File: config.mk
export PLATFORM = asap7
export DESIGN_NAME = gfx256_rect_raster
export DESIGN_NICKNAME = d
export VERILOG_FILES = /design/src/rtl/gfx256_rect_raster.sv
export SDC_FILE = /design/constraint.sdc
export NUM_CORES = 1
export LEC_CHECK = 0
export ABC_AREA = 1
export ABC_CLOCK_PERIOD_IN_PS = 445
export BUFFER_PORTS_ARGS = -buffer_cell BUFx4_ASAP7_75t_R
export CAP_MARGIN = 10
export CORE_MARGIN = 2
export CORE_UTILIZATION = 45
export CORNER = TC
export DETAILED_ROUTE_END_ITERATION = 12
export PLACE_DENSITY = 0.8
export SLEW_MARGIN = 30
export SYNTH_ARGS = -nofsm -noshare
export SYNTH_HDL_FRONTEND = slang
export SYNTH_SLANG_ARGS = --single-unit
File: constraint.sdc
# times in ps, capacitances in fF
create_clock -name clk_i -period 445 [get_ports clk_i]
set_clock_uncertainty 10 [all_clocks]
set_input_delay 44.5 -clock clk_i [delete_from_list [all_inputs] [get_ports clk_i]]
set_output_delay 44.5 -clock clk_i [all_outputs]
set_load 1 [all_outputs]
File: src/rtl/gfx256_rect_raster.sv
// Rectangle rasterizer: walks an inclusive, optionally clipped rectangle row-major and hands
// one pixel at a time to the renderer. Define GFX256_RECT_CLIP_EN to apply the clip window.
module gfx256_rect_raster #(
    parameter int unsigned point_width = 16
) (
    input  logic                       clk_i,
    input  logic                       rst_i,
    input  logic                       start_i,
    input  logic [point_width-1:0]     x0_i,
    input  logic [point_width-1:0]     y0_i,
    input  logic [point_width-1:0]     x1_i,
    input  logic [point_width-1:0]     y1_i,
    input  logic [point_width-1:0]     clip_x0_i,
    input  logic [point_width-1:0]     clip_y0_i,
    input  logic [point_width-1:0]     clip_x1_i,
    input  logic [point_width-1:0]     clip_y1_i,
    input  logic [point_width-1:0]     z_i,
    input  logic [31:0]                color_i,
    input  logic                       abort_i,
    output logic [point_width-1:0]     pixel_x_o,
    output logic [point_width-1:0]     pixel_y_o,
    output logic [point_width-1:0]     pixel_z_o,
    output logic [31:0]                color_o,
    output logic                       write_o,
    input  logic                       ack_i,
    output logic                       busy_o,
    output logic                       done_o,
    output logic [2*point_width-1:0]   count_o
);

    typedef enum logic [2:0] {StIdle, StSetup, StEmit, StWaitAck, StDone} state_e;

    localparam logic [point_width-1:0]   PointOne = 1;
    localparam logic [2*point_width-1:0] CountOne = 1;

    state_e                 state_q;
    logic [point_width-1:0] x0_q, y0_q, x1_q, y1_q;
    logic [point_width-1:0] xs_q, xe_q, ye_q;
    logic [point_width-1:0] xs_c, xe_c, ys_c, ye_c;
    logic                   abort_q;
    logic                   abort_now;
    logic                   last_pixel;

`ifdef GFX256_RECT_CLIP_EN
    logic [point_width-1:0] cx0_q, cy0_q, cx1_q, cy1_q;

    always_comb begin
        xs_c = (x0_q > cx0_q) ? x0_q : cx0_q;
        ys_c = (y0_q > cy0_q) ? y0_q : cy0_q;
        xe_c = (x1_q < cx1_q) ? x1_q : cx1_q;
        ye_c = (y1_q < cy1_q) ? y1_q : cy1_q;
    end
`else
    logic unused_clip;
    assign unused_clip = ^{clip_x0_i, clip_y0_i, clip_x1_i, clip_y1_i};

    always_comb begin
        xs_c = x0_q;
        ys_c = y0_q;
        xe_c = x1_q;
        ye_c = y1_q;
    end
`endif

    // An abort arriving in the same cycle as the decision counts immediately.
    assign abort_now  = abort_q | abort_i;
    assign last_pixel = (pixel_x_o == xe_q) && (pixel_y_o == ye_q);

    always_ff @(posedge clk_i) begin
        if (rst_i) begin
            state_q   <= StIdle;
            x0_q      <= '0;
            y0_q      <= '0;
            x1_q      <= '0;
            y1_q      <= '0;
            xs_q      <= '0;
            xe_q      <= '0;
            ye_q      <= '0;
`ifdef GFX256_RECT_CLIP_EN
            cx0_q     <= '0;
            cy0_q     <= '0;
            cx1_q     <= '0;
            cy1_q     <= '0;
`endif
            abort_q   <= 1'b0;
            pixel_x_o <= '0;
            pixel_y_o <= '0;
            pixel_z_o <= '0;
            color_o   <= '0;
            write_o   <= 1'b0;
            busy_o    <= 1'b0;
            done_o    <= 1'b0;
            count_o   <= '0;
        end else begin
            write_o <= 1'b0;
            done_o  <= 1'b0;
            if (state_q != StIdle && abort_i) begin
                abort_q <= 1'b1;
            end
            unique case (state_q)
                StIdle: begin
                    if (start_i) begin
                        x0_q      <= x0_i;
                        y0_q      <= y0_i;
                        x1_q      <= x1_i;
                        y1_q      <= y1_i;
`ifdef GFX256_RECT_CLIP_EN
                        cx0_q     <= clip_x0_i;
                        cy0_q     <= clip_y0_i;
                        cx1_q     <= clip_x1_i;
                        cy1_q     <= clip_y1_i;
`endif
                        pixel_z_o <= z_i;
                        color_o   <= color_i;
                        count_o   <= '0;
                        busy_o    <= 1'b1;
                        state_q   <= StSetup;
                    end
                end
                StSetup: begin
                    xs_q      <= xs_c;
                    xe_q      <= xe_c;
                    ye_q      <= ye_c;
                    pixel_x_o <= xs_c;
                    pixel_y_o <= ys_c;
                    if (xs_c > xe_c || ys_c > ye_c) begin
                        done_o  <= 1'b1;
                        state_q <= StDone;
                    end else begin
                        write_o <= ~abort_now;
                        state_q <= StEmit;
                    end
                end
                StEmit: begin
                    // Flag here means the abort landed during setup and no write went out.
                    if (abort_q) begin
                        done_o  <= 1'b1;
                        state_q <= StDone;
                    end else begin
                        state_q <= StWaitAck;
                    end
                end
                StWaitAck: begin
                    if (ack_i) begin
                        count_o <= count_o + CountOne;
                        if (abort_now || last_pixel) begin
                            done_o  <= 1'b1;
                            state_q <= StDone;
                        end else begin
                            if (pixel_x_o == xe_q) begin
                                pixel_x_o <= xs_q;
                                pixel_y_o <= pixel_y_o + PointOne;
                            end else begin
                                pixel_x_o <= pixel_x_o + PointOne;
                            end
                            write_o <= 1'b1;
                            state_q <= StEmit;
                        end
                    end
                end
                StDone: begin
                    abort_q <= 1'b0;
                    busy_o  <= 1'b0;
                    state_q <= StIdle;
                end
                default: state_q <= StIdle;
            endcase
        end
    end

endmodule

==> run metrics <==
# setup viols final 0; Layout area overhead 28.4%; RSZ-0062 raised after global routing false; die height 23.8 microns; Fmax achieved 2630 MHz; io pins 296; Critical Path RT 525 ps; CTS clk-pin slew, worst paths 16 ps; CP peak stage delay 66 ps; CP max stage cell DFFHQNx1; vias in the first global route 12,900; Routed WL 4.37 mm; gr ovfl total 0; switching pwr 1.20 mW; antenna cells 0; post-synthesis async set-or-reset flop share 0%; Seq/Total Area, Yosys 38.2%; Mapped Cells 1,409; Final Hold Viols 0; nature of the critical path endpoint register; Die X 23.8 microns; Yosys cell types 39; slew margin rel. 33.2%; final setup margin 64.2 ps; sequential power share 35.4%; cell total after placement 1,723; WL per Instance 2.16 microns; WHS 8.80 ps; crit share post-route 85.6%; total power after layout 3.27 mW; routed via count 13,800; cell class contributing the biggest share of worst-path delay simple AND/OR/NAND/NOR gates; Fillers 1,810; cell internal pwr 2.07 mW; Synth Flop Type DFFHQNx1; CTS HTree Levels 1; drt drc 0; CTS resizes 0; All-Layer GR Usage 8.97%; yosys warns 1; Longest Clk Path Bufs 3; share of cells above drive strength 1 48.9%; DR pass1 iterations 4; Max FO, Critical Path 20; combinational share of power 48.5%; syn_area_per_cell 0.125 sq um; initial core utilization 46.0%; Hold Path Class primary input to register; worst path cell trace XNOR2x2 > NAND2x1 > NOR2x1 > NAND2x1 > INVx2 > NAND2x2 > OAI21x1 > OAI21x1 > NAND2x2 > BUFx3 > AO21x1 > AOI21x1; vias per cell 6.81; critical path arrival 460 ps; synthesized flop and latch total 231; sw frac 36.7%; Final Non-Filler Cells 2,023; pin count of the biggest net entering global routing 127; clk root buf BUFx4; clk sinks 231; Power Density 14,500 mW/mm^2; Core Util, Final 59.1%; DR iter-0 viols 232; outcome completed; placed cell area 199 sq um; global-route wire length before repair 6.68 mm; max cap viols 0; Post-DP HPWL 2.89 mm; net count reported at finish 2,038; post-synthesis instance area 176 sq um; Worst VDD drop 0.00496 V; later-pin clock latency in the skew report 104 ps; core area 383 sq um; Slew Limit Fails 0; Slew @ Worst Pin 214 ps; clock power share 16.1%; syn_nets 1,590; Post-Layout Inst Area 226 sq um; Port Buf Inserts 231; min Tclk post-route 381 ps; routability congestion estimate 0.582; TritonCTS clock tree built; Bufs and invs on worst path 2; Post-Place Setup Slack 63.2 ps; CP Class register to register; post-detailed-route count of antenna-violating nets 0; LEAKAGE 213 nW; CTS Buf Count 29; die area 566 sq um; Rows 72; CP Launch Type register; setup TNS 0 ps
-- registers in the layout, indices dropped and copies added (netlist names) --
register	cells
busy_o	1
y0_q	16
pixel_z_o	16
state_q	3
write_o	1
y1_q	16
xs_q	16
x0_q	16
pixel_x_o	16
color_o	32
count_o	32
xe_q	16
done_o	1
x1_q	16
ye_q	16
abort_q	1
pixel_y_o	16
-- cell families after synthesis --
group | after synthesis | share of synthesized area, %
xor gates and xnor gates | 61 | 5.57
buffers and inverters | 302 | 9.19
AOI/OAI and AO/OA | 511 | 30.5
and+or+nand+nor | 296 | 15.9
adders and majority gates | 8 | 0.595
DFF | 231 | 38.2
-- worst min-delay path: stages --
cell	delay, ps
BUFx2	17
BUFx4	25
BUFx2	18
OA211x2	30
-- cell usage after synthesis, types with 3 or more instances --
cell	count	area [sq um]
AO21x1	96	8.40
INVx2	4	0.233
OR3x1	15	1.31
OA21x2	238	24.3
BUFx2	68	4.96
INVx1	222	9.71
OR2x2	3	0.262
NOR3x1	10	1.60
AND3x1	27	2.36
AOI21x1	95	11.1
XOR2x2	32	5.13
OAI22x1	3	0.437
MAJx2	8	1.05
OA211x2	17	1.98
NAND3x1	13	2.08
NAND2x1	103	9.01
XNOR2x2	26	4.17
BUFx12f	3	0.787
NAND2x2	4	0.583
AO22x1	9	1.18
NOR2x1	78	6.82
OAI21x1	48	5.60
AND2x2	34	2.97
DFFHQNx1	231	67.4
-- cells in the final DEF, fill, tap and decap left out, types with 7 or more instances in the layout --
| master | count |
|---|---|
| AO21x1 | 96 |
| BUFx3 | 10 |
| NAND2x1 | 103 |
| XNOR2x2 | 26 |
| OA211x2 | 17 |
| OA21x2 | 238 |
| OR3x1 | 15 |
| AOI21x1 | 95 |
| BUFx8 | 26 |
| INVx1 | 219 |
| BUFx4 | 234 |
| AND2x2 | 34 |
| DFFHQNx1 | 231 |
| OAI21x1 | 48 |
| NAND3x1 | 13 |
| NOR2x1 | 78 |
| BUFx2 | 253 |
| XOR2x2 | 32 |
| BUFx4f | 7 |
| AND3x1 | 27 |
| AO22x1 | 9 |
| NOR3x1 | 10 |
| MAJx2 | 8 |
-- per-layer routing --
| metal | wire [microns] | global-route usage, % | vias to the layer above |
|---|---|---|---|
| M1 | - | - | 5471 |
| M2 | 1560 | 18.9 | 7334 |
| M3 | 2040 | 17.9 | 843 |
| M4 | 622 | 4.97 | 130 |
| M5 | 141 | 2.00 | 2 |
| M6 | 7 | 0.140 | 0 |
| M7 | 0 | 0 | - |
-- worst paths after layout --
kind | start | end | slack (ps) | cells after the start
setup / recovery | pixel_x_o[11] | pixel_x_o[10] | 64 | 12
setup reg to reg | pixel_x_o[11] | pixel_x_o[10] | 64 | 12
hold reg to reg | xs_q[5] | xs_q[5] | 42 | 1
hold / removal | y1_i[11] | y1_q[11] | 9 | 4
-- area by class of cell --
cell class,count,area [sq um],area share [%]
well taps,144,4.20,1.86
repair buffers,492,44.5,19.7
multi-input cells,876,92.7,41.0
clock buffers,51,7.29,3.22
inverters,227,10.1,4.46
flip-flops and latches,231,67.4,29.8
clock inverters,2,0.146,0.0644
-- power groups by stage --
stage,logic (mW),registers [mW],clock network (mW)
6_report,1.59,1.16,0.527
5_1_grt,1.66,1.17,0.555
4_1_cts,1.57,1.16,0.531
3_5_place_dp,1.53,1.18,0
3_3_place_gp,1.52,1.18,0
2_1_floorplan,1.29,1.15,0
-- repair_timing --
| item | in CTS | in global routing |
|---|---|---|
| hold buffers | 230 | 12 |
| endpoints found under the hold margin | 120 | 23 |
| setup buffers | 0 | 0 |
(Power assumes the default switching activity.)
